`config.mk`:
```
export PLATFORM = asap7
export DESIGN_NAME = fanin_collector_flat
export DESIGN_NICKNAME = d
export VERILOG_FILES = /design/src/rtl/fanin_pkg.sv /design/src/rtl/fanin_collector_if.sv /design/src/rtl/fanin_skid_fifo.sv /design/src/rtl/fanin_collector.sv /design/src/flat_wrapper.sv
export SDC_FILE = /design/constraint.sdc
export NUM_CORES = 1
export LEC_CHECK = 0
export BUFFER_PORTS_ARGS = -buffer_cell BUFx2_ASAP7_75t_R
export CORE_ASPECT_RATIO = 0.5
export CORE_MARGIN = 1.2
export CORE_UTILIZATION = 45
export CORNER = BC
export DETAILED_ROUTE_END_ITERATION = 6
export PLACE_DENSITY = 0.65
export SYNTH_ARGS = -nofsm -noshare
export SYNTH_HDL_FRONTEND = slang
export SYNTH_HIERARCHICAL = 1
export SYNTH_MINIMUM_KEEP_SIZE = 0
export SYNTH_SLANG_ARGS = --single-unit
```
`constraint.sdc`:
```
# times in ps, capacitances in fF
create_clock -name clk -period 690 [get_ports clk]
set_input_delay 34.5 -clock clk [delete_from_list [all_inputs] [get_ports clk]]
set_output_delay 34.5 -clock clk [all_outputs]
set_load 2 [all_outputs]
```
`src/rtl/fanin_pkg.sv`:
```
// Shared definitions for the fan-in collector.
// Holds default sizing, the source-tag width rule and the default output beat type.
package fanin_pkg;

    localparam int unsigned N_CHILD_DEF = 5;
    localparam int unsigned DATA_W_DEF  = 8;

    // Width of the source tag; never narrower than one bit.
    function automatic int unsigned src_w(input int unsigned n);
        return (n > 1) ? $clog2(n) : 1;
    endfunction

    localparam int unsigned SRC_W_DEF = src_w(N_CHILD_DEF);

    // Output beat at the default configuration: {source index, payload}.
    typedef struct packed {
        logic [SRC_W_DEF-1:0]  src;
        logic [DATA_W_DEF-1:0] data;
    } beat_t;

endpackage

```
`src/rtl/fanin_collector_if.sv`:
```
// Bundle of the child-side and parent-side streams of the fan-in collector.
// slave : collector view (takes child streams and out_ready, drives the tagged output).
// master: environment view (drives child streams and out_ready, observes the output).
interface fanin_collector_if
    import fanin_pkg::*;
#(
    parameter int unsigned N_CHILD = N_CHILD_DEF,
    parameter int unsigned DATA_W  = DATA_W_DEF
);
    localparam int unsigned SRC_W = src_w(N_CHILD);

    logic [N_CHILD-1:0]        in_valid;
    logic [N_CHILD-1:0]        in_ready;
    logic [N_CHILD*DATA_W-1:0] in_data;
    logic                      out_valid;
    logic                      out_ready;
    logic [DATA_W-1:0]         out_data;
    logic [SRC_W-1:0]          out_src;
    logic [15:0]               xfer_count;

    modport slave (
        input  in_valid, in_data, out_ready,
        output in_ready, out_valid, out_data, out_src, xfer_count
    );

    modport master (
        output in_valid, in_data, out_ready,
        input  in_ready, out_valid, out_data, out_src, xfer_count
    );

endinterface

```
`src/rtl/fanin_skid_fifo.sv`:
```
// Two-entry FIFO buffering one child stream.
// Ports: clk, rst_n (async, active-low), push/wdata write side,
//        pop read side, full/empty status, head = oldest entry.
module fanin_skid_fifo #(
    parameter int unsigned DATA_W = 8
) (
    input  logic              clk,
    input  logic              rst_n,
    input  logic              push,
    input  logic [DATA_W-1:0] wdata,
    input  logic              pop,
    output logic              full,
    output logic              empty,
    output logic [DATA_W-1:0] head
);

    logic [1:0]        count_q, count_d;
    logic [DATA_W-1:0] slot0_q, slot0_d;  // head entry
    logic [DATA_W-1:0] slot1_q, slot1_d;  // second entry

    always_comb begin
        count_d = count_q + 2'(push) - 2'(pop);
        slot0_d = slot0_q;
        slot1_d = slot1_q;
        if (pop) begin
            if (count_q == 2'd2) begin
                slot0_d = slot1_q;
            end else if (push) begin
                // Simultaneous push/pop at one entry: new word becomes head.
                slot0_d = wdata;
            end
        end else if (push) begin
            if (count_q == 2'd0) begin
                slot0_d = wdata;
            end else begin
                slot1_d = wdata;
            end
        end
    end

    always_ff @(posedge clk or negedge rst_n) begin
        if (!rst_n) begin
            count_q <= '0;
            slot0_q <= '0;
            slot1_q <= '0;
        end else begin
            count_q <= count_d;
            slot0_q <= slot0_d;
            slot1_q <= slot1_d;
        end
    end

    assign full  = (count_q == 2'd2);
    assign empty = (count_q == 2'd0);
    assign head  = slot0_q;

endmodule

```
`src/rtl/fanin_collector.sv`:
```
// Merges N_CHILD valid/ready child streams into one tagged output stream.
// Each child feeds a 2-entry FIFO; a round-robin arbiter pops one FIFO per load
// into a registered output stage carrying {src, data}. xfer_count wraps at 16 bits.
// Ports: clk, rst_n (async, active-low), bus (slave view of fanin_collector_if).
module fanin_collector
    import fanin_pkg::*;
#(
    parameter int unsigned N_CHILD = N_CHILD_DEF,
    parameter int unsigned DATA_W  = DATA_W_DEF
) (
    input logic               clk,
    input logic               rst_n,
    fanin_collector_if.slave  bus
);

    localparam int unsigned SRC_W = src_w(N_CHILD);

    typedef struct packed {
        logic [SRC_W-1:0]  src;
        logic [DATA_W-1:0] data;
    } out_beat_t;

    logic [N_CHILD-1:0] fifo_full;
    logic [N_CHILD-1:0] fifo_empty;
    logic [N_CHILD-1:0] fifo_push;
    logic [N_CHILD-1:0] fifo_pop;
    logic [DATA_W-1:0]  fifo_head [N_CHILD];

    logic               grant_valid;
    logic [SRC_W-1:0]   grant_idx;
    int unsigned        cand;
    logic               load;

    logic [SRC_W-1:0]   rr_ptr_q, rr_ptr_d;
    logic               out_valid_q, out_valid_d;
    out_beat_t          out_beat_q, out_beat_d;
    logic [15:0]        xfer_count_q, xfer_count_d;

    for (genvar i = 0; i < N_CHILD; i++) begin : g_child
        assign fifo_push[i] = bus.in_valid[i] && !fifo_full[i];
        assign fifo_pop[i]  = load && grant_valid && (grant_idx == SRC_W'(i));

        fanin_skid_fifo #(
            .DATA_W (DATA_W)
        ) u_fifo (
            .clk   (clk),
            .rst_n (rst_n),
            .push  (fifo_push[i]),
            .wdata (bus.in_data[i*DATA_W +: DATA_W]),
            .pop   (fifo_pop[i]),
            .full  (fifo_full[i]),
            .empty (fifo_empty[i]),
            .head  (fifo_head[i])
        );
    end

    // Ready depends only on registered FIFO occupancy.
    assign bus.in_ready = ~fifo_full;

    assign load = !out_valid_q || bus.out_ready;

    // First non-empty FIFO in rotating order starting at rr_ptr_q.
    always_comb begin
        grant_valid = 1'b0;
        grant_idx   = '0;
        cand        = 0;
        for (int unsigned k = 0; k < N_CHILD; k++) begin
            cand = (32'(rr_ptr_q) + k) % N_CHILD;
            if (!grant_valid && !fifo_empty[cand]) begin
                grant_valid = 1'b1;
                grant_idx   = SRC_W'(cand);
            end
        end
    end

    always_comb begin
        out_valid_d  = out_valid_q;
        out_beat_d   = out_beat_q;
        rr_ptr_d     = rr_ptr_q;
        xfer_count_d = xfer_count_q + 16'(out_valid_q && bus.out_ready);
        if (load) begin
            if (grant_valid) begin
                out_valid_d     = 1'b1;
                out_beat_d.src  = grant_idx;
                out_beat_d.data = fifo_head[grant_idx];
                rr_ptr_d        = (grant_idx == SRC_W'(N_CHILD - 1)) ? '0 : grant_idx + 1'b1;
            end else begin
                out_valid_d = 1'b0;
            end
        end
    end

    always_ff @(posedge clk or negedge rst_n) begin
        if (!rst_n) begin
            rr_ptr_q     <= '0;
            out_valid_q  <= 1'b0;
            out_beat_q   <= '0;
            xfer_count_q <= '0;
        end else begin
            rr_ptr_q     <= rr_ptr_d;
            out_valid_q  <= out_valid_d;
            out_beat_q   <= out_beat_d;
            xfer_count_q <= xfer_count_d;
        end
    end

    assign bus.out_valid  = out_valid_q;
    assign bus.out_data   = out_beat_q.data;
    assign bus.out_src    = out_beat_q.src;
    assign bus.xfer_count = xfer_count_q;

endmodule

```
`src/flat_wrapper.sv`:
```
// flat-port wrapper written by rule: the top's interface ports become plain ports
module fanin_collector_flat import fanin_pkg::*;
#(
    parameter int unsigned N_CHILD = N_CHILD_DEF,
    parameter int unsigned DATA_W  = DATA_W_DEF
)
  (clk, rst_n, bus_in_valid, bus_in_data, bus_out_ready, bus_in_ready, bus_out_valid, bus_out_data, bus_out_src, bus_xfer_count);
  fanin_collector_if #(.N_CHILD(N_CHILD), .DATA_W(DATA_W)) bus_i ();
  input logic clk;
  input logic rst_n;
  input wire logic [$bits(bus_i.in_valid)-1:0] bus_in_valid;
  input wire logic [$bits(bus_i.in_data)-1:0] bus_in_data;
  input wire logic [$bits(bus_i.out_ready)-1:0] bus_out_ready;
  output wire logic [$bits(bus_i.in_ready)-1:0] bus_in_ready;
  output wire logic [$bits(bus_i.out_valid)-1:0] bus_out_valid;
  output wire logic [$bits(bus_i.out_data)-1:0] bus_out_data;
  output wire logic [$bits(bus_i.out_src)-1:0] bus_out_src;
  output wire logic [$bits(bus_i.xfer_count)-1:0] bus_xfer_count;
  assign bus_i.in_valid = bus_in_valid;
  assign bus_i.in_data = bus_in_data;
  assign bus_i.out_ready = bus_out_ready;
  assign bus_in_ready = bus_i.in_ready;
  assign bus_out_valid = bus_i.out_valid;
  assign bus_out_data = bus_i.out_data;
  assign bus_out_src = bus_i.out_src;
  assign bus_xfer_count = bus_i.xfer_count;
  fanin_collector #(.N_CHILD(N_CHILD), .DATA_W(DATA_W)) u_core (.clk(clk), .rst_n(rst_n), .bus(bus_i));
endmodule
```
`asap7_excerpts/config.mk`:
```
# Some lines of asap7/config.mk
# The design's config.mk overrides what is set with ?=.
export DONT_USE_CELLS          = *x1p*_ASAP7* *xp*_ASAP7*
export DONT_USE_CELLS          += SDF* ICG*
export MIN_ROUTING_LAYER       ?= M2
export MIN_CLK_ROUTING_LAYER   ?= M4
export MAX_ROUTING_LAYER       ?= M7
```
`asap7_excerpts/tech.lef`:
```
# Some lines of asap7/lef/asap7_tech_1x_201209.lef
LAYER M2
  TYPE ROUTING ;
  DIRECTION HORIZONTAL ;
  WIDTH 0.018 ;
  PITCH 0.045 0.036 ;
END M2
LAYER M3
  TYPE ROUTING ;
  DIRECTION VERTICAL ;
  PITCH 0.036 ;
  WIDTH 0.018 ;
END M3
LAYER M4
  TYPE ROUTING ;
  DIRECTION HORIZONTAL ;
  PITCH 0.048 ;
  WIDTH 0.024 ;
END M4
LAYER M5
  TYPE ROUTING ;
  DIRECTION VERTICAL ;
  PITCH 0.048 ;
  WIDTH 0.024 ;
END M5
LAYER M6
  TYPE ROUTING ;
  DIRECTION HORIZONTAL ;
  PITCH 0.064 ;
  WIDTH 0.032 ;
END M6
LAYER M7
  TYPE ROUTING ;
  DIRECTION VERTICAL ;
  PITCH 0.064 ;
  WIDTH 0.032 ;
  TYPE ROUTING ;
  DIRECTION VERTICAL ;
END M7
# Some lines of asap7/lef/asap7sc7p5t_28_R_1x_220121a.lef
SITE asap7sc7p5t
  CLASS CORE ;
  SIZE 0.054 BY 0.270 ;
END asap7sc7p5t
```
`asap7_excerpts/setRC.tcl`:
```
# Some lines of asap7/setRC.tcl
# kohm/um and fF/um, for estimates until the routed wires are extracted.
set_layer_rc -layer M2 -resistance 4.62311E-02 -capacitance 1.84542E-01
set_layer_rc -layer M3 -resistance 3.63251E-02 -capacitance 1.53955E-01
set_layer_rc -layer M4 -resistance 2.03083E-02 -capacitance 1.89434E-01
set_layer_rc -layer M5 -resistance 1.93005E-02 -capacitance 1.71593E-01
set_layer_rc -layer M6 -resistance 1.18619E-02 -capacitance 1.76146E-01
set_layer_rc -layer M7 -resistance 1.25311E-02 -capacitance 1.47030E-01
set_wire_rc -signal -resistance 3.23151E-02 -capacitance 1.73323E-01
set_wire_rc -clock -resistance 5.13971E-02 -capacitance 1.44549E-01
```
`asap7_excerpts/cells.lib`:
```
/* Parts of the Liberty data used for synthesis and timing (excerpt, values as in the source).
   Cells: for some kinds of gate, the type with the most total area after synthesis of run 1. Some
   cells of the worst setup path after layout of run 1 are included. Delay tables are given for some
   arcs of that path, cut to the rows and columns near its slews and loads. The other tables are
   samples, cut to their first index points. Units and nominal conditions, the same in each file,
   are given once. Everything else is left out. */
/* asap7/lib/NLDM/asap7sc7p5t_AO_RVT_FF_nldm_211120.lib.gz */
library (asap7sc7p5t_AO_RVT_FF_nldm_211120) {
  delay_model : table_lookup;
  capacitive_load_unit (1,ff);
  leakage_power_unit : "1pW";
  time_unit : "1ps";
  voltage_unit : "1V";
  nom_temperature : 0;
  nom_voltage : 0.77;
  operating_conditions (PVT_0P77V_0C) {
    process : 1;
    temperature : 0;
    voltage : 0.77;
  }
  lu_table_template (delay_template_7x7_x1) {
    variable_1 : input_net_transition;
    variable_2 : total_output_net_capacitance;
  }
  cell (AO21x1_ASAP7_75t_R) {
    area : 0.08748;
    leakage_power () {
      value : 82.0151;
    }
    pin (Y) {
      direction : output;
      function : "(A1 * A2) + (B)";
    }
    pin (A1) {
      direction : input;
      capacitance : 0.620008;
    }
    pin (A2) {
      direction : input;
      capacitance : 0.634173;
    }
    pin (B) {
      direction : input;
      capacitance : 0.634463;
    }
  }
  cell (AO21x2_ASAP7_75t_R) {
    area : 0.10206;
    pin (Y) {
      direction : output;
      function : "(A1 * A2) + (B)";
      timing () {
        related_pin : "A2";
        timing_sense : positive_unate;
        timing_type : combinational;
        cell_rise (delay_template_7x7_x1) {
          index_1 ("40, 80, 160");
          index_2 ("1.44, 2.88");
          values ( \
            "22.9414, 25.502", \
            "27.7747, 30.4032", \
            "33.9105, 36.7729" \
          );
        }
      }
    }
    pin (A1) {
      direction : input;
      capacitance : 0.619635;
    }
    pin (A2) {
      direction : input;
      capacitance : 0.635558;
    }
    pin (B) {
      direction : input;
      capacitance : 0.635811;
    }
  }
}
/* asap7/lib/NLDM/asap7sc7p5t_INVBUF_RVT_FF_nldm_220122.lib.gz */
library (asap7sc7p5t_INVBUF_RVT_FF_nldm_211120) {
  lu_table_template (delay_template_7x7_x1) {
    variable_1 : input_net_transition;
    variable_2 : total_output_net_capacitance;
  }
  cell (INVx1_ASAP7_75t_R) {
    area : 0.04374;
    leakage_power () {
      value : 32.6162;
    }
    pin (Y) {
      direction : output;
      function : "!A";
    }
    pin (A) {
      direction : input;
      capacitance : 0.683716;
    }
  }
  cell (INVx3_ASAP7_75t_R) {
    area : 0.0729;
    pin (Y) {
      direction : output;
      function : "!A";
      timing () {
        related_pin : "A";
        timing_sense : negative_unate;
        timing_type : combinational;
        cell_fall (delay_template_7x7_x1) {
          index_1 ("160, 320");
          index_2 ("5.76, 11.52, 23.04");
          values ( \
            "23.78, 36.1412, 54.7289", \
            "29.0326, 45.4385, 70.5542" \
          );
        }
      }
    }
    pin (A) {
      direction : input;
      capacitance : 1.95945;
    }
  }
}
/* asap7/lib/NLDM/asap7sc7p5t_OA_RVT_FF_nldm_211120.lib.gz */
library (asap7sc7p5t_OA_RVT_FF_nldm_211120) {
  cell (OA211x2_ASAP7_75t_R) {
    area : 0.11664;
    leakage_power () {
      value : 109.87;
    }
    pin (Y) {
      direction : output;
      function : "(A1 * B * C) + (A2 * B * C)";
    }
    pin (A1) {
      direction : input;
      capacitance : 0.541166;
    }
    pin (A2) {
      direction : input;
      capacitance : 0.570419;
    }
    pin (B) {
      direction : input;
      capacitance : 0.437017;
    }
    pin (C) {
      direction : input;
      capacitance : 0.447261;
    }
  }
}
/* asap7/lib/NLDM/asap7sc7p5t_SIMPLE_RVT_FF_nldm_211120.lib.gz */
library (asap7sc7p5t_SIMPLE_RVT_FF_nldm_250407) {
  lu_table_template (delay_template_7x7) {
    variable_1 : input_net_transition;
    variable_2 : total_output_net_capacitance;
  }
  cell (AND5x2_ASAP7_75t_R) {
    area : 0.2916;
    pin (Y) {
      direction : output;
      function : "(A * B * C * D * E)";
      timing () {
        related_pin : "A";
        timing_sense : positive_unate;
        timing_type : combinational;
        cell_rise (delay_template_7x7) {
          index_1 ("20, 40");
          index_2 ("5.76, 11.52, 23.04");
          values ( \
            "32.7199, 41.7832, 57.9742", \
            "36.6275, 45.8264, 62.0563" \
          );
        }
      }
    }
    pin (A) {
      direction : input;
      capacitance : 1.08663;
    }
    pin (B) {
      direction : input;
      capacitance : 1.0386;
    }
    pin (C) {
      direction : input;
      capacitance : 1.07039;
    }
    pin (D) {
      direction : input;
      capacitance : 1.03709;
    }
    pin (E) {
      direction : input;
      capacitance : 1.02537;
    }
  }
  cell (NAND3x1_ASAP7_75t_R) {
    area : 0.16038;
    pin (Y) {
      direction : output;
      function : "(!A) + (!B) + (!C)";
      timing () {
        related_pin : "C";
        timing_sense : negative_unate;
        timing_type : combinational;
        cell_rise (delay_template_7x7) {
          index_1 ("80, 160, 320");
          index_2 ("11.52, 23.04");
          values ( \
            "66.3438, 96.8911", \
            "89.7058, 125.17", \
            "123.673, 170.141" \
          );
        }
      }
    }
    pin (A) {
      direction : input;
      capacitance : 1.42068;
    }
    pin (B) {
      direction : input;
      capacitance : 1.38196;
    }
    pin (C) {
      direction : input;
      capacitance : 1.33341;
    }
  }
}
/* asap7/lib/NLDM/asap7sc7p5t_SEQ_RVT_FF_nldm_220123.lib */
library (asap7sc7p5t_SEQ_RVT_FF_nldm_220123) {
  lu_table_template (delay_template_7x7) {
    variable_1 : input_net_transition;
    variable_2 : total_output_net_capacitance;
  }
  power_lut_template (passive_power_template_7x1) {
    variable_1 : input_transition_time;
  }
  cell (DFFASRHQNx1_ASAP7_75t_R) {
    area : 0.37908;
    leakage_power () {
      value : 190.671;
    }
    pin (QN) {
      direction : output;
      function : "IQN";
      timing () {
        related_pin : "CLK";
        timing_sense : non_unate;
        timing_type : rising_edge;
        cell_rise (delay_template_7x7) {
          index_1 ("5, 10");
          index_2 ("23.04, 46.08");
          values ( \
            "103.23, 163.707", \
            "104.727, 165.441" \
          );
        }
      }
    }
    pin (CLK) {
      direction : input;
      capacitance : 0.503152;
      internal_power () {
        when : "(!D * !RESETN * !SETN * !QN)";
        rise_power (passive_power_template_7x1) {
          index_1 ("5, 10, 20");
          values ( \
            "0.3345, 0.32966, 0.324972" \
          );
        }
      }
    }
    pin (D) {
      direction : input;
      capacitance : 0.623429;
    }
    pin (RESETN) {
      direction : input;
      capacitance : 0.802909;
    }
    pin (SETN) {
      direction : input;
      capacitance : 1.16446;
    }
    ff (IQN,IQNN) {
      clear : "!SETN";
      clocked_on : "CLK";
      next_state : "!D";
      preset : "!RESETN";
    }
  }
}
```
# Word level (Yosys, flattened, before mapping)
# Index checks and enable logic that the tools add are counted.
# word_totals
register_bits	121
elab_cells	180
# classes
addsub	16
div	5
magnitude_cmp	6
n_eq_ne	9
muxes	50
bitwise_logic	12
reduce_logical	62
# op_table
operator	n
$mux W8	27
$lt A32 B4 Y1 const B	5
$mod A32 B3 Y32 const B	4
$mod A3 B3 Y32 const B	1
$reduce_and A3 Y1	10
$reduce_bool A2 Y1	15
$bmux W8 S3	1
$mux W3	6
$add A16 B1 Y16	1
$logic_and A1 B1 Y1	16
$bmux W1 S3	5
$logic_not A1 Y1	13
$mux W1	11
$add A2 B1 Y2	5
$eq A2 B2 Y1 const B	5
$logic_not A2 Y1	5
$not A1 Y1	10
$sub A2 B1 Y2	5
$add A3 B2 Y4 const B	2
$eq A3 B2 Y1 const B	2
$not A5 Y5	1
$add A3 B1 Y4 const B	1
$add A3 B3 Y4 const B	1
$ge A4 B4 Y1 const B	1
7 further kinds	7

# Logic depth before layout (Yosys ltp)
# Gate-level depths: netlist of run 1.
# depth
word_depth	20
ltp_mapped	21

# Hierarchy
# The synthesis of run 1 kept the hierarchy.
# modules_own_cells
mod	instances	cells_each	area_per_inst_um2	seq_area_each_um2
fanin_skid_fifo	5	104	14.361	6.823
fanin_collector	1	317	40.634	11.751

# Worst setup path after synthesis of run 1
# No wires, ideal clock.
# synth_path
path_kind	register to register
start	register u_core.g_child[4].u_fifo.count_q[0]
end	register u_core.g_child[3].u_fifo.slot1_q[6]
arrival_time_ps	428.3
t_required_ps	684.8
path_slack_ps	256.5
stages_incl_launch_ff	22
n_path_buf	5
period_less_slack_ps	433.5
path_cell_list	DFFASRHQNx1 -> BUFx6f -> NAND2x2 -> INVx1 -> INVx1 -> AOI211x1 -> OR3x1 -> OA211x2 -> BUFx3 -> AND4x1 -> AO221x1 -> NOR3x1 -> BUFx2 -> INVx1 -> NAND3x1 -> INVx1 -> INVx1 -> AND3x1 -> BUFx6f -> BUFx12f -> NOR2x1 -> AO21x2
# synth_between
elab_chain_len	19
word_cells_on_any_way	37
classes_between	eq/ne: 1; mux: 20; bitwise: 1; reduce/logical: 15
# synth_lines
element	line_no	rtl
start: declaration	fanin_skid_fifo.sv:17	logic [1:0] count_q, count_d;
start signal: assignment	fanin_skid_fifo.sv:47	count_q <= count_d;
$logic_not A2 Y1 *	fanin_skid_fifo.sv:54	assign empty = (count_q == 2'd0);
net u_core.fifo_empty[4]	fanin_collector.sv:24	logic [N_CHILD-1:0] fifo_empty;
$bmux W1 S3	fanin_collector.sv:69	if (!grant_valid && !fifo_empty[cand]) begin
$mux W1 (not written as such)	fanin_collector.sv:69	
$logic_not A1 Y1	fanin_collector.sv:69	
$logic_and A1 B1 Y1	fanin_collector.sv:69	
$mux W1	fanin_collector.sv:69	
$logic_not A1 Y1	fanin_collector.sv:69	
(+5 left out)	--	
$logic_not A1 Y1	fanin_collector.sv:69	
$logic_and A1 B1 Y1	fanin_collector.sv:69	
$mux W3 or $mux W1 (tied branches)	fanin_collector.sv:69	
$eq A3 B2 Y1 or $logic_and A1 B1 Y1 (tied branches)	fanin_collector.sv:41	assign fifo_pop[i] = load && grant_valid && (grant_idx == SRC_W'(i));
$logic_and A1 B1 Y1 *	fanin_collector.sv:41	
net u_core.fifo_pop[3]	fanin_collector.sv:26	logic [N_CHILD-1:0] fifo_pop;
$not A1 Y1 (no source line) *	--	
$reduce_and A3 Y1 (no source line) *	--	
end signal: assignment	fanin_skid_fifo.sv:49	slot1_q <= slot1_d;
end: declaration	fanin_skid_fifo.sv:19	logic [DATA_W-1:0] slot1_q, slot1_d;
# Mark *: on every way through the listed nets, which the timed path passes. The rest lies on a longest branch. The select of a mux whose other input is x is not followed.
# A chain may end at the register's enable or synchronous reset.

# Worst setup path in the final report of run 1
# layout_path
start	register u_core.rr_ptr_q[2]
end	register u_core.g_child[0].u_fifo.slot1_q[7]
# layout_between
elab_chain_len	20
word_cells_on_any_way	45
classes_between	add/sub: 4; div: 5; mux: 20; bitwise: 1; reduce/logical: 15
# layout_lines
element	line_no	rtl
start: declaration	fanin_collector.sv:34	logic [SRC_W-1:0] rr_ptr_q, rr_ptr_d;
start signal: assignment	fanin_collector.sv:100	rr_ptr_q <= rr_ptr_d;
$add A3 B1 Y4	fanin_collector.sv:68	cand = (32'(rr_ptr_q) + k) % N_CHILD;
$mod A32 B3 Y32	fanin_collector.sv:68	
$bmux W1 S3	fanin_collector.sv:69	
$mux W1 (not written as such)	fanin_collector.sv:69	
$logic_not A1 Y1	fanin_collector.sv:69	
$logic_and A1 B1 Y1	fanin_collector.sv:69	
$mux W1	fanin_collector.sv:69	
$logic_not A1 Y1	fanin_collector.sv:69	
(+5 left out)	--	
$logic_not A1 Y1	fanin_collector.sv:69	
$logic_and A1 B1 Y1	fanin_collector.sv:69	
$mux W3 or $mux W1 (tied branches)	fanin_collector.sv:69	
$logic_not A3 Y1 or $logic_and A1 B1 Y1 (tied branches)	fanin_collector.sv:41	
$logic_and A1 B1 Y1 *	fanin_collector.sv:41	
net u_core.fifo_pop[0]	fanin_collector.sv:26	
$not A1 Y1 (no source line) *	--	
$reduce_and A3 Y1 (no source line) *	--	
end signal: assignment	fanin_skid_fifo.sv:49	
end: declaration	fanin_skid_fifo.sv:19	
# Marks and branches as above.

# Cells and area after synthesis of run 1, for the excerpt's cell types
# synth_cells_by_type
cell_type	n	area_um2
DFFASRHQNx1	121	45.869
AO21x1	86	7.523
INVx1	144	6.299
OA211x2	52	6.065
AO21x2	10	1.021
NAND3x1	3	0.481
AND5x2	1	0.292
INVx3	1	0.073
types not in the excerpt (37)	419	44.819
all cells	837	112.441

# Worst setup path after layout of run 1, arc by arc
# With extracted wires. A load is pins plus wire; the timer also models wire resistance, so a delay can differ from the table's value at that load.
# layout_launch
path_kind	register to register
launch_clock_arrival_ps	57.6
# layout_path_arcs
cell_type	pins	edges	input_wire_delay_ps	input_transition_ps	load_fF	arc_delay_ps	out_arrival_ps
DFFASRHQNx1	CLK to QN	rise to rise	0.0	9.1	27.74	114.8	172.4
INVx3	A to Y	rise to fall	5.4	180.1	11.45	36.5	214.3
AND2x2	B to Y	fall to fall	0.6	53.2	4.87	30.7	245.6
AO221x1	B1 to Y	fall to fall	0.6	19.1	1.82	26.3	272.5
OAI22x1	B1 to Y	fall to rise	0.1	16.1	4.81	21.9	294.5
AND5x2	A to Y	rise to rise	0.9	38.5	2.34	30.8	326.3
AOI221x1	A1 to Y	rise to fall	0.3	15.0	9.17	48.2	374.7
NAND3x1	C to Y	fall to rise	2.7	97.0	17.48	86.7	464.2
NOR3x1	B to Y	rise to fall	2.9	129.4	5.31	46.5	513.6
INVx1	A to Y	fall to rise	1.0	56.7	1.41	17.4	531.9
AND3x1	A to Y	rise to rise	0.1	21.1	15.39	58.4	590.4
AO21x2	A2 to Y	rise to rise	4.9	101.2	0.77	28.1	623.4
# layout_capture
arrival_time_ps	623.5
t_required_ps	732.3
path_slack_ps	108.8

==> results.txt, run 1 <==
The flow ran to the end, and the final reports show no timing, DRC or antenna violations. The part of the total power dissipated in sequential elements is 0.263. The biggest fanout along the worst timing path came out at 27. TritonCTS built the clock tree.

The worst setup path is launched from a register. The logs give 121 µm² for the placement-stage cell area and 0.845 mW for the net switching power figure. The number of vias per cell was 6.90. After the flow finishes, the layout carries non-filler instances totaling 1165. For the final setup skew, the log shows 5.11 ps. The combinational share of power was 0.558; the delay of the slowest critical-path stage was 115 ps. All-layer global routing usage: 0.0808. The logs give 0 for the total count of hold-check failures in the final report and 112 µm² for the area of the mapped netlist.

The routed design has 2180 µm of wire. The floorplan die height works out to 13.6 µm. The H-tree was split into 4 levels. The tools report the root cell of the clock tree as BUFx8_ASAP7_75t_R. In this run the standard cell core region covers 241 µm².

Dividing total power by cell area gives a power density of 16800 nW/µm². Setup repair after global routing left no endpoint under its margin. The first TritonRoute pass finished after 4 iterations. Port buffering added 80 buffers.

Setup violations remaining at the end of the flow were counted as 0. The total power of the final layout was 2.22 mW. Clock-pin slew was measured on the worst setup and hold paths at 9 ps.

The min-delay analysis places its worst path in the category in2reg. The worst setup path is captured at a register. After layout, the worst setup slack is 109 ps. The tools report the maximum number of buffers from clock root to sink as 2. Averaged over all synthesized cells, the footprint is 0.134 µm².

The upper clock frequency limit came out at 1720 MHz. The global placement routability congestion is 0.550, and the number of DRC markers after the initial detailed-route iteration is 235. From left edge to right edge, the die measures 24.8 µm. The flip-flop and latch count after synthesis was 121; the worst-skew pair later-pin latency was 59 ps. The die covers 336 µm².

The run gives 45 as the number of distinct standard cells referenced by the synthesized netlist. The tools report the number of remaining DRC errors as 0. Worst relative slew slack: 0.372.

After routing the design area is 132 µm². Clock tree synthesis inserted a total of 17 buffers. Including well taps, the total number of placed cells is 1074.

For the largest net degree at the start of global routing, the log shows 81. For the pin with the worst max-slew slack, the measured transition is 201 ps. The switching share of total power was 0.381; the number of core rows was 40. The run gives 0 ps as the setup TNS after final layout. Counting I/O delays and the setup requirement, the final critical path takes 581 ps. Among all flip-flop cells after synthesis, the most frequent one is DFFASRHQNx1_ASAP7_75t_R. The clock net sink count came out at 121.

Share of cells above drive strength 1: 0.370. On the critical path, the stage with the largest delay is an instance of DFFASRHQNx1_ASAP7_75t_R. The post-route fraction of the period consumed by the critical path came out at 0.842. The count of inserted antenna diode cells is 0, and the final net count is 1124. The total overflow left after global routing is 0. The signal arrival time at the worst endpoint is 623 ps, and the area growth from synthesis to layout is 17.6%. The critical path goes through INVx3, AND2x2, AO221x1, OAI22x1, AND5x2, AOI221x1, NAND3x1, NOR3x1, INVx1, AND3x1, AO21x2.

The tools report the max-slew violation total from the final report as 0. The leakage component of the power is 71.3 nW. The logs give 81 for the count of boundary I/O pins and 0.408 for the share of synthesized area occupied by flip-flops and latches. For the critical path required time, the log shows 732 ps.

VDD sags by at most 4.45 mV. The cell count after synthesis came out at 837. Across all layers, the routed design uses 8044 vias. The count of nets left with antenna violations once routing finished came out at 0. The share of the core filled with cells is 0.549, and the share of flip-flops with an asynchronous set or reset after synthesis is 1.00.

The critical path in this run is classified as reg2reg. Via count of the first global-routing pass: 7424. The logs give 0.467 for the effective utilization at floorplan and 38 for the number of warning messages in the yosys log. The worst hold slack was 2.67 ps. The routed length per instance was 1.87 µm. Detailed placement finished with a half-perimeter wire length of 1600 µm. The first global-routing pass estimated 3530 µm of wire.

The logs give 0.180 for the clock network fraction of design power and 1.37 mW for the internal power of the cells. Setup slack after placement: 130 ps. The number of violations of the max-capacitance limit came out at 0.
metal layers:
metal  track usage  vias up  wire length (µm)
M1               -     3127                 -
M2           0.195     4408               900
M3           0.153      435              1010
M4          0.0248       74               188
M5          0.0246        0                77
M6               0        0                 0
M7               0        -                 0
cells in the mapped netlist (3+ instances only):
cell,count,share of area
AND2x2_ASAP7_75t_R,40,0.031
AND3x1_ASAP7_75t_R,25,0.019
AND4x1_ASAP7_75t_R,8,0.0073
AO21x1_ASAP7_75t_R,86,0.067
AO21x2_ASAP7_75t_R,10,0.0091
AO221x1_ASAP7_75t_R,11,0.014
AO22x2_ASAP7_75t_R,5,0.0065
AOI211x1_ASAP7_75t_R,3,0.0047
AOI21x1_ASAP7_75t_R,3,0.0031
BUFx12f_ASAP7_75t_R,6,0.014
BUFx2_ASAP7_75t_R,7,0.0045
BUFx3_ASAP7_75t_R,15,0.012
BUFx6f_ASAP7_75t_R,12,0.016
DFFASRHQNx1_ASAP7_75t_R,121,0.41
INVx1_ASAP7_75t_R,144,0.056
NAND2x1_ASAP7_75t_R,28,0.022
NAND2x2_ASAP7_75t_R,5,0.0065
NAND3x1_ASAP7_75t_R,3,0.0043
NOR2x1_ASAP7_75t_R,49,0.038
OA211x2_ASAP7_75t_R,52,0.054
OA21x2_ASAP7_75t_R,19,0.017
OA31x2_ASAP7_75t_R,9,0.018
OAI21x1_ASAP7_75t_R,8,0.0083
OR2x2_ASAP7_75t_R,43,0.033
OR2x4_ASAP7_75t_R,5,0.0052
OR3x1_ASAP7_75t_R,63,0.049
OR4x1_ASAP7_75t_R,3,0.0027
TIEHIx1_ASAP7_75t_R,6,0.0023
XNOR2x2_ASAP7_75t_R,23,0.033
XOR2x2_ASAP7_75t_R,5,0.0071
state kept, by name, summed over array words and instances (netlist names):
signal and flops:
u_core/bus.out_data 8, u_core/bus.out_src 3, u_core/bus.out_valid 1, u_core/bus.xfer_count 16, u_core/g_child.u_fifo/count_q 10, u_core/g_child.u_fifo/head 40
u_core/g_child.u_fifo/slot1_q 40, u_core/rr_ptr_q 3
critical path, delay by kind of cell (launching register included):
kind / cells / cell delay, ps
AO/OA/AOI/OAI: 4 / 125
flip-flops: 1 / 115
AND/OR/NAND/NOR: 5 / 253
buffers and inverters: 2 / 54
layout make-up:
cell class | count | area (µm²)
fill | 1285 | 109
tie | 121 | 5.29
inverter | 147 | 6.52
tap | 80 | 2.33
sequential | 121 | 45.9
timing repair buffer | 145 | 10.6
clock inverter | 1 | 0.0729
clock buffer | 27 | 6.87
multi-input combinational | 523 | 54.6
what timing repair did:
item | CTS | global route
setup buffers | 0 | 0
resized for setup | 0 | 0
hold buffers | 63 | 0
hold endpoints to repair | 40 | 0
logic make-up after synthesis:
kind of cell / after synthesis / share of synthesized area
compound gates: 217 / 0.218
xor+xnor: 28 / 0.0399
fa+ha+maj: 1 / 0.00117
buf+inv: 187 / 0.104
flops: 121 / 0.408
other cells: 6 / 0.00233
simple gates: 277 / 0.227
path summary, 6_finish.rpt:
check,from,end,slack (ps),cells after the start
hold / removal,bus_out_ready,u_core/bus.out_valid$_DFFE_PN0P_,3,3
setup / recovery,u_core/rr_ptr_q[2]$_DFFE_PN0P_,u_core/g_child[0].u_fifo/slot1_q[7]$_DFFE_PN0P_,109,11
max in group asynchronous,rst_n,u_core/bus.out_data[0]$_DFFE_PN0P_,558,2
min in group asynchronous,rst_n,u_core/g_child[2].u_fifo/count_q[0]$_DFF_PN0_,6,1
hold reg to reg,u_core/bus.out_src[0]$_DFFE_PN0P_,u_core/bus.out_src[0]$_DFFE_PN0P_,51,2
setup reg to reg,u_core/rr_ptr_q[2]$_DFFE_PN0P_,u_core/g_child[0].u_fifo/slot1_q[7]$_DFFE_PN0P_,109,11
placed cells by master (no fill, tap or decap), types with 2 or more instances in the layout:
master | Yosys | routed
BUFx2_ASAP7_75t_R | 7 | 145
BUFx16f_ASAP7_75t_R | 0 | 16
NOR3x1_ASAP7_75t_R | 2 | 2
TIEHIx1_ASAP7_75t_R | 6 | 121
AOI221x1_ASAP7_75t_R | 2 | 2
AND4x1_ASAP7_75t_R | 8 | 8
INVx1_ASAP7_75t_R | 144 | 144
OAI22x1_ASAP7_75t_R | 2 | 2
DFFASRHQNx1_ASAP7_75t_R | 121 | 121
NAND2x1_ASAP7_75t_R | 28 | 28
AOI211x1_ASAP7_75t_R | 3 | 3
NAND2x2_ASAP7_75t_R | 5 | 5
BUFx8_ASAP7_75t_R | 0 | 6
AO22x2_ASAP7_75t_R | 5 | 5
AO211x2_ASAP7_75t_R | 2 | 2
OR4x1_ASAP7_75t_R | 3 | 3
OA211x2_ASAP7_75t_R | 52 | 52
AND3x1_ASAP7_75t_R | 25 | 25
AO21x1_ASAP7_75t_R | 86 | 86
OR2x4_ASAP7_75t_R | 5 | 5
NAND3x1_ASAP7_75t_R | 3 | 3
XNOR2x2_ASAP7_75t_R | 23 | 23
OAI21x1_ASAP7_75t_R | 8 | 8
INVx3_ASAP7_75t_R | 1 | 2
AOI21x1_ASAP7_75t_R | 3 | 3
XOR2x2_ASAP7_75t_R | 5 | 5
NOR2x2_ASAP7_75t_R | 2 | 2
BUFx3_ASAP7_75t_R | 15 | 3
OA31x2_ASAP7_75t_R | 9 | 9
NOR2x1_ASAP7_75t_R | 49 | 49
BUFx12_ASAP7_75t_R | 0 | 2
AO221x1_ASAP7_75t_R | 11 | 11
OR3x1_ASAP7_75t_R | 63 | 63
AO21x2_ASAP7_75t_R | 10 | 10
OR2x2_ASAP7_75t_R | 43 | 43
AND2x2_ASAP7_75t_R | 40 | 40
OA21x2_ASAP7_75t_R | 19 | 19
power groups by stage:
| stage | Combinational [mW] | Sequential (mW) | Clock, mW |
|---|---|---|---|
| 2_1_floorplan | 1.22 | 0.529 | 0 |
| 3_3_place_gp | 1.21 | 0.585 | 0 |
| 3_5_place_dp | 1.22 | 0.587 | 0 |
| 4_1_cts | 1.23 | 0.583 | 0.405 |
| 5_1_grt | 1.29 | 0.591 | 0.414 |
| 6_report | 1.24 | 0.582 | 0.399 |
(Power assumes the default switching activity.)
==> inputs of run 2 (changes only) <==
==> constraint.sdc (replaced) <==
# times in ps, capacitances in fF
create_clock -name clk -period 568 [get_ports clk]
set_input_delay 28.4 -clock clk [delete_from_list [all_inputs] [get_ports clk]]
set_output_delay 28.4 -clock clk [all_outputs]
set_load 2 [all_outputs]
==> run 2 against run 1 <==
  * Utilization up 0.67 points
  * Global-route usage barely moved
  * Maximum frequency grew 7.6%
  * Clock skew rose by 2.9 ps
  * Sequential power is 19% higher
  * Critical path type unchanged
  * Largest cell class unchanged
==> results.txt, run 2 (synthesis results as in run 1) <==
The family with the most delay on the worst path is simple AND/OR/NAND/NOR gates (unchanged). The number of routed nets with antenna violations is 0 (unchanged). The total number of vias came out at 8214 (was 8044).

The signal arrival time at the worst endpoint came out at 584 ps (was 623 ps). TritonCTS built the clock tree. The area enclosed by the die boundary came out at 336 µm² (unchanged). Setup repair after global routing left no endpoint under its margin. The flow ran to the end, and the final reports show no timing, DRC or antenna violations. The power density normalized to cell area was 20100 nW/µm² (was 16800 nW/µm²).

The tools report the total M3 wirelength after detailed routing as 1030 µm (was 1010 µm). The floorplan die height works out to 13.6 µm (unchanged). The placement-stage cell area is 121 µm² (about the same), and the upper clock frequency limit is 1850 MHz (was 1720 MHz). The x dimension of the die was 24.8 µm (unchanged). The run gives 1079 (was 1074) as the post-placement cell count. The largest net degree at the start of global routing came out at 84 (was 81). The type of the worst min-delay path was in2reg (unchanged). The filler cell count in the final layout is 1331 (was 1285). The tools report the worst-skew pair later-pin latency as 61 ps (was 59 ps). The cell area after layout is 134 µm² (was 132 µm²), and the total of endpoints with negative setup slack in the final report is 0 (unchanged).

The run gives 0 (unchanged) as the remaining global-route overflow. The run gives 6.02 mV (was 4.45 mV) as the worst IR drop on VDD. For the number of core rows, the log shows 40 (unchanged).

Standard cell with the maximum stage delay on the critical path: DFFASRHQNx1_ASAP7_75t_R (unchanged). The number of vias per cell was 6.90 (about the same). The run gives 162 µm (was 188 µm) as the routed wire length on M4. Highest-count cells in the layout ignoring fill and taps: BUFx2_ASAP7_75t_R (168), INVx1_ASAP7_75t_R (144), DFFASRHQNx1_ASAP7_75t_R (121), TIEHIx1_ASAP7_75t_R (121), AO21x1_ASAP7_75t_R (86) (was BUFx2_ASAP7_75t_R (145), INVx1_ASAP7_75t_R (144), DFFASRHQNx1_ASAP7_75t_R (121), TIEHIx1_ASAP7_75t_R (121), AO21x1_ASAP7_75t_R (86)). The run gives 81 (unchanged) as the count of boundary I/O pins.

The final cell count without fillers was 1191 (was 1165); the slew of the pin with the lowest slew margin was 214 ps (was 201 ps). Maximum number of buffers from clock root to sink: 2 (unchanged). The total count of hold-check failures in the final report was 0 (unchanged); the final net count was 1149 (was 1124). The start-to-end type of the worst setup path was reg2reg (unchanged). The setup slack after placement was 41.0 ps (was 130 ps); the wire length of the first global-routing pass was 3560 µm (was 3530 µm). Counting stages on the worst path, the most repeated cell is INVx1_ASAP7_75t_R. Worst-path cell chain: NAND2x2, INVx1, INVx1, AOI211x1, OR3x1, OA211x2, AO32x1, OAI21x1, NAND3x1, BUFx3, NAND3x1, INVx1, INVx1, AND3x1, AO21x2 (was INVx3, AND2x2, AO221x1, OAI22x1, AND5x2, AOI221x1, NAND3x1, NOR3x1, INVx1, AND3x1, AO21x2). The global placement routability congestion is 0.562 (was 0.550), and the all-layer global routing usage is 0.0812 (was 0.0808). The number of remaining DRC errors was 0 (unchanged). The via count of the first global-routing pass was 7406 (was 7424); the HPWL after detailed placement was 1630 µm (was 1600 µm). The share of cells above drive strength 1 is 0.384 (was 0.370).

The total power of the final layout was 2.69 mW (was 2.22 mW). The tools report the critical path launch point type as a register (unchanged). The count of inserted antenna diode cells came out at 0 (unchanged).

The delay of the slowest critical-path stage was 66 ps (was 115 ps); the critical path required time was 612 ps (was 732 ps). For the post-detailed-routing wire length, the log shows 2210 µm (was 2180 µm). For the effective utilization at floorplan, the log shows 0.467 (unchanged).

The commonest non-fill, non-tap cell in the layout was BUFx2_ASAP7_75t_R (unchanged). The number of buffer and inverter stages on the critical path was 5 (was 2). For the share of the core filled with cells, the log shows 0.556 (was 0.549). The tools report the total number of H-tree levels as 4 (unchanged).

Minimum clock period: 540 ps (was 581 ps). The run gives 0 (unchanged) as the max-slew violation total from the final report. The biggest fanout along the worst timing path is 17 (was 27), and the core area is 241 µm² (unchanged). The number of port buffers came out at 80 (unchanged). The type of element capturing the critical path was a register (unchanged).

The run gives 0 ps (unchanged) as the setup TNS after final layout. The clock-pin slew reported for the worst setup and hold paths after clock tree synthesis is 9 ps (about the same), and the area growth from synthesis to layout is 19.0% (was 17.6%). The leakage component of the power was 72.1 nW (was 71.3 nW).

The clock net sink count came out at 121 (unchanged). The clock buffer count from CTS was 17 (unchanged); the routed length per instance was 1.86 µm (was 1.87 µm). The tools report the worst relative slew slack as 0.332 (was 0.372). The detailed-routing wirelength on M2 was 938 µm (was 900 µm). The logs give 274 (was 235) for the number of DRC markers after the initial detailed-route iteration and 27.6 ps (was 109 ps) for the setup slack of the critical path after layout.

The post-route fraction of the period consumed by the critical path is 0.951 (was 0.842). The root cell of the clock tree was BUFx8_ASAP7_75t_R (unchanged). The logs give 0 (unchanged) for the number of buffers inserted by post-CTS setup repair and 4 (unchanged) for the detailed-router iteration count before antenna repair. For the worst hold slack, the log shows 5.21 ps (was 2.67 ps). The number of violations of the max-capacitance limit is 0 (unchanged), and the final setup skew is 8.01 ps (was 5.11 ps).
-- run 2: cell count changes in the layout (fill, tap and decap cells not counted), sizes merged --
cell  change
INV       +1
BUF      +25
-- run 2: power by group --
group | switching [mW] | total, mW | leakage, nW | internal, mW
registers | 0.132 | 0.692 | 14.4 | 0.560
clock network | 0.146 | 0.464 | 6.41 | 0.318
logic | 0.757 | 1.54 | 51.4 | 0.778
-- run 2: cell type report --
| type | instances | area (µm²) | area share |
|---|---|---|---|
| clock buffer | 27 | 6.50 | 0.0486 |
| multi-input combinational | 523 | 54.6 | 0.408 |
| tie | 121 | 5.29 | 0.0396 |
| clock inverter | 2 | 0.146 | 0.00109 |
| sequential | 121 | 45.9 | 0.343 |
| tap | 80 | 2.33 | 0.0174 |
| timing repair buffer | 170 | 12.5 | 0.0935 |
| inverter | 147 | 6.52 | 0.0487 |
-- run 2: repair_timing --
action / CTS / global route
hold buffers: 81 / 2
endpoints found under the setup margin: 0 / 0
hold endpoints to repair: 42 / 7
gates resized for setup: 0 / 0
-- run 2: metal layers --
layer,vias to the layer above,track usage,part of all wire
M3,382,0.150,0.47
M6,0,0,0
M4,76,0.0215,0.073
M7,-,0,0
M2,4576,0.201,0.42
M5,2,0.0279,0.037
M1,3178,-,-
-- run 2: worst min-delay path: stages --
cell and delay [ps]:
BUFx2_ASAP7_75t_R 10, BUFx2_ASAP7_75t_R 13, BUFx2_ASAP7_75t_R 12, AO21x1_ASAP7_75t_R 14
-- run 2: worst paths after layout --
check                                                              startpoint                                               to  slack, ps  cells past startpoint
worst max register to register  u_core/g_child[3].u_fifo/count_q[1]$_DFF_PN0_  u_core/g_child[3].u_fifo/slot1_q[6]$_DFFE_PN0P_         28                     15
worst min-delay path                                          bus_in_data[16]  u_core/g_child[2].u_fifo/slot1_q[0]$_DFFE_PN0P_          5                      4
max in group asynchronous                                               rst_n                   u_core/rr_ptr_q[0]$_DFFE_PN0P_        420                      3
min in group asynchronous                                               rst_n  u_core/g_child[2].u_fifo/slot1_q[0]$_DFFE_PN0P_          8                      2
worst max-delay path            u_core/g_child[3].u_fifo/count_q[1]$_DFF_PN0_  u_core/g_child[3].u_fifo/slot1_q[6]$_DFFE_PN0P_         28                     15
worst min register to register              u_core/bus.out_src[2]$_DFFE_PN0P_                u_core/bus.out_src[2]$_DFFE_PN0P_         50                      2
==> inputs of run 3 (changes only) <==
--- a/config.mk
+++ b/config.mk
@@ -14,6 +14,4 @@
 export PLACE_DENSITY = 0.65
 export SYNTH_ARGS = -nofsm -noshare
 export SYNTH_HDL_FRONTEND = slang
-export SYNTH_HIERARCHICAL = 1
-export SYNTH_MINIMUM_KEEP_SIZE = 0
 export SYNTH_SLANG_ARGS = --single-unit
==> run 3 against run 2 <==
  * Synthesized cell count fell by 8.8%
  * Via count fell by 1.8%
  * Worst hold slack got worse by 0.91 ps
  * Sequential cell count is the same
  * Cell count is 5.1% lower
==> results.txt, run 3 <==
Post-route fraction of the period consumed by the critical path: 0.850 (was 0.951). Highest-count cells in the layout ignoring fill and taps: BUFx2_ASAP7_75t_R (171), DFFASRHQNx1_ASAP7_75t_R (121), TIEHIx1_ASAP7_75t_R (121), INVx1_ASAP7_75t_R (87), AO21x1_ASAP7_75t_R (70) (was BUFx2_ASAP7_75t_R (168), INVx1_ASAP7_75t_R (144), DFFASRHQNx1_ASAP7_75t_R (121), TIEHIx1_ASAP7_75t_R (121), AO21x1_ASAP7_75t_R (86)). The type of element capturing the critical path was a register (unchanged). Number of cells upsized or downsized after cts: 0 (unchanged).

The post-synthesis average cell area is 0.140 µm² (was 0.134 µm²). Start-to-end type of the worst setup path: reg2reg (unchanged). The worst relative slew slack was 0.612 (was 0.332). The clock net sink count is 121 (unchanged). Setup repair after global routing left no endpoint under its margin. The cell type contributing the most total cell area after synthesis was DFFASRHQNx1_ASAP7_75t_R (unchanged). The x dimension of the die was 24.2 µm (was 24.8 µm). For the wire length of the first global-routing pass, the log shows 3660 µm (was 3560 µm). The biggest fanout along the worst timing path is 17 (unchanged). The tools report the all-layer global routing usage as 0.0866 (was 0.0812). Register area: 45.9 µm² (unchanged). For the total number of vias, the log shows 8063 (was 8214). The net switching power figure is 1.14 mW (was 1.04 mW), and the flip-flop and latch count after synthesis is 121 (unchanged). Most common library cells after synthesis: DFFASRHQNx1_ASAP7_75t_R (121), INVx1_ASAP7_75t_R (87), AO21x1_ASAP7_75t_R (70), NAND2x1_ASAP7_75t_R (64) (was INVx1_ASAP7_75t_R (144), DFFASRHQNx1_ASAP7_75t_R (121), AO21x1_ASAP7_75t_R (86), OR3x1_ASAP7_75t_R (63), OA211x2_ASAP7_75t_R (52)). The post-detailed-routing wire length is 2260 µm (was 2210 µm), and the count of boundary I/O pins is 81 (unchanged). The routed length per instance is 2.00 µm (was 1.86 µm). Remaining global-route overflow: 0 (unchanged). The number of port buffers was 80 (unchanged). Maximum number of buffers from clock root to sink: 2 (unchanged). For the number of core rows, the log shows 39 (was 40). The logs give 0.428 (was 0.408) for the share of synthesized area occupied by flip-flops and latches and 0.467 (about the same) for the effective utilization at floorplan.

The logs give 68.3 nW (was 72.1 nW) for the leakage component of the power and 0 (unchanged) for the max-slew violation total from the final report. The root cell of the clock tree is BUFx8_ASAP7_75t_R (unchanged). The global placement routability congestion was 0.575 (was 0.562); the number of cells on the worst reg-to-reg path was 12 (was 15). The tools report the clock network fraction of design power as 0.185 (was 0.173). Area contributors post-synth: DFFASRHQNx1_ASAP7_75t_R (43%), AO21x1_ASAP7_75t_R (5.7%), NAND2x1_ASAP7_75t_R (5.2%) (was DFFASRHQNx1_ASAP7_75t_R (41%), AO21x1_ASAP7_75t_R (6.7%), INVx1_ASAP7_75t_R (5.6%)).

The number of routed nets with antenna violations is 0 (unchanged). The most frequently used flop master after synthesis was DFFASRHQNx1_ASAP7_75t_R (unchanged). The final net count was 1087 (was 1149); the share of cells above drive strength 1 was 0.356 (was 0.384). The clock buffer count from CTS was 17 (unchanged); the upper clock frequency limit was 2070 MHz (was 1850 MHz). The number of vias per cell came out at 7.14 (was 6.90). The source of the worst register-to-register timing path was u_core.rr_ptr_q[1]$_DFFE_PN0P_ (was u_core/g_child[3].u_fifo/count_q[1]$_DFF_PN0_).

The number of remaining DRC errors came out at 0 (unchanged). The count of inserted antenna diode cells is 0 (unchanged). The final cell count without fillers was 1130 (was 1191). For the part of the total power dissipated in sequential elements, the log shows 0.249 (was 0.257).

The flow ran to the end, and the final reports show no timing, DRC or antenna violations. The HPWL after detailed placement is 1640 µm (was 1630 µm). The largest net degree at the start of global routing was 59 (was 84).

The launch point of the worst hold path was bus_in_valid[1] (was bus_in_data[16]). The via count of the first global-routing pass came out at 7289 (was 7406). The commonest non-fill, non-tap cell in the layout is BUFx2_ASAP7_75t_R (unchanged). The worst-skew pair later-pin latency came out at 60 ps (was 61 ps). The logs give 0 ps (unchanged) for the setup TNS after final layout and 5.40 ps (was 8.01 ps) for the final setup skew. The type of the worst min-delay path was in2reg (unchanged). Cell with the most instances after synthesis: DFFASRHQNx1_ASAP7_75t_R (was INVx1_ASAP7_75t_R). The area enclosed by the die boundary was 322 µm² (was 336 µm²); the combinational share of power was 0.567 (was 0.570).

The switching share of total power was 0.414 (was 0.385). The power density normalized to cell area came out at 21000 nW/µm² (was 20100 nW/µm²). The launching element of the worst setup path is u_core.rr_ptr_q[1]$_DFFE_PN0P_ (was u_core/g_child[3].u_fifo/count_q[1]$_DFF_PN0_).

The internal power of the cells is 1.62 mW (was 1.66 mW). The share of the core filled with cells is 0.575 (was 0.556), and the area taken by multi-input logic gates is 53.6 µm² (was 54.6 µm²). The run gives 4 (unchanged) as the detailed-router iteration count before antenna repair.

The area of the mapped netlist is 107 µm² (was 112 µm²), and the signal arrival time at the worst endpoint is 525 ps (was 584 ps). Minimum clock period: 483 ps (was 540 ps). The logs give 1010 (was 1079) for the post-placement cell count and 42 (was 45) for the number of distinct standard cells referenced by the synthesized netlist.

The total of endpoints with negative setup slack in the final report was 0 (unchanged). The worst IR drop on VDD came out at 10.1 mV (was 6.02 mV). The floorplan die height is 13.3 µm (was 13.6 µm), and the slew of the pin with the lowest slew margin is 124 ps (was 214 ps). The tools report the number of violations of the max-capacitance limit as 0 (unchanged). Number of warning messages in the yosys log: 1 (was 38). The clock-pin slew reported for the worst setup and hold paths after clock tree synthesis was 9 ps (about the same); the area growth from synthesis to layout was 23.0% (was 19.0%).

The tools report the total number of H-tree levels as 4 (unchanged). The share of flip-flops with an asynchronous set or reset after synthesis is 1.00 (unchanged), and the register-to-register path setup slack is 85 ps (was 28 ps). The number of instances in the synthesized netlist came out at 763 (was 837).

The core area was 229 µm² (was 241 µm²). The critical path launch point type was a register (unchanged). TritonCTS built the clock tree. The total count of hold-check failures in the final report was 0 (unchanged); the critical path required time was 611 ps (was 612 ps).

The logs give 201 (was 274) for the number of DRC markers after the initial detailed-route iteration and 2.76 mW (was 2.69 mW) for the total power of the final layout. The filler cell count in the final layout was 1173 (was 1331). Area share of the leading cell type in the synthesized netlist: 0.428 (was 0.408).

The instance count along the most critical hold path came out at 3 (was 4).
-- run 3: changes by cell type in the layout (fill, tap and decap cells not counted), sizes merged, moves of 26 or more --
cell and delta:
AO21 -26, INV -56, NAND2 +32, NOR2 -32, OA21 +30, OA211 -40, OAI21 +37, OR2 -39
-- run 3: kinds of logic (layout without fill, tap and decap cells) --
| group | Yosys count | after routing | share of synthesized area |
|---|---|---|---|
| AO/OA/AOI/OAI | 239 | 239 | 0.254 |
| XOR/XNOR | 20 | 20 | 0.0300 |
| buffers and inverters | 130 | 299 | 0.0712 |
| AND/OR/NAND/NOR | 250 | 250 | 0.214 |
| adder cells (fa/ha/maj) | 2 | 2 | 0.00245 |
| other | 1 | 121 | 0.000408 |
| flip-flops | 121 | 121 | 0.428 |
-- run 3: repair_timing --
action                                 4_1_cts  5_1_grt
hold buffers                                88        0
endpoints found under the hold margin      113        0
setup buffers                                0        0
-- run 3: per-layer routing --
layer / GRT usage / wire length [µm] / vias up
M4: 0.0298 / 215 / 72
M3: 0.158 / 1040 / 449
M6: 0 / 0 / 0
M2: 0.215 / 930 / 4494
M5: 0.0229 / 68 / 0
M1: - / - / 3048
M7: 0 / 0 / -
-- run 3: per-stage QoR --
| step | cell area [µm²] | hold slack [ps] | setup slack, ps |
|---|---|---|---|
| final | 132 | 4.30 | 85.4 |
| after global routing | 132 | 2.26 | 71.4 |
| after CTS | 132 | 2.16 | 94.8 |
| after detailed placement | 118 | 39.4 | 98.1 |
| after global placement | 118 | 38.3 | 107 |
| after floorplan | 112 | 11.5 | 189 |
-- run 3: area by class of cell --
class,instances,share of cell area
repair buffers,178,0.102
clock inverters,4,0.00221
clock buffers,28,0.0540
tie cells,121,0.0402
flip-flops and latches,121,0.348
inverters,89,0.0299
well taps,78,0.0173
multi-input cells,511,0.407
-- run 3: power groups by stage --
stage	Sequential [mW]	Clock, mW	Combinational (mW)
final	0.687	0.511	1.57
after global placement	0.690	0	1.53
after detailed placement	0.691	0	1.55
after global routing	0.696	0.527	1.64
after floorplan	0.665	0	1.42
after CTS	0.687	0.515	1.57
-- run 3: worst paths after layout --
kind	to
worst max-delay path	u_core.g_child[2].u_fifo.slot1_q[6]$_DFFE_PN0P_
worst min-delay path	u_core.g_child[1].u_fifo.count_q[1]$_DFF_PN0_
worst max register to register	u_core.g_child[2].u_fifo.slot1_q[6]$_DFFE_PN0P_
worst min register to register	u_core.bus.out_src[1]$_DFFE_PN0P_
max in group asynchronous	u_core.bus.out_data[6]$_DFFE_PN0P_
min in group asynchronous	u_core.g_child[3].u_fifo.head[1]$_DFFE_PN0P_
-- run 3: worst max-delay path, stage by stage (launching register included) --
cell and delay, ps:
DFFASRHQNx1_ASAP7_75t_R 38, BUFx3_ASAP7_75t_R 25, INVx1_ASAP7_75t_R 37, AND3x1_ASAP7_75t_R 33, AO221x1_ASAP7_75t_R 35, AO21x1_ASAP7_75t_R 24
OA211x2_ASAP7_75t_R 42, NAND2x1_ASAP7_75t_R 17, OA22x2_ASAP7_75t_R 43, AND5x1_ASAP7_75t_R 68, NOR3x1_ASAP7_75t_R 61, NOR2x1_ASAP7_75t_R 16
AO21x1_ASAP7_75t_R 15
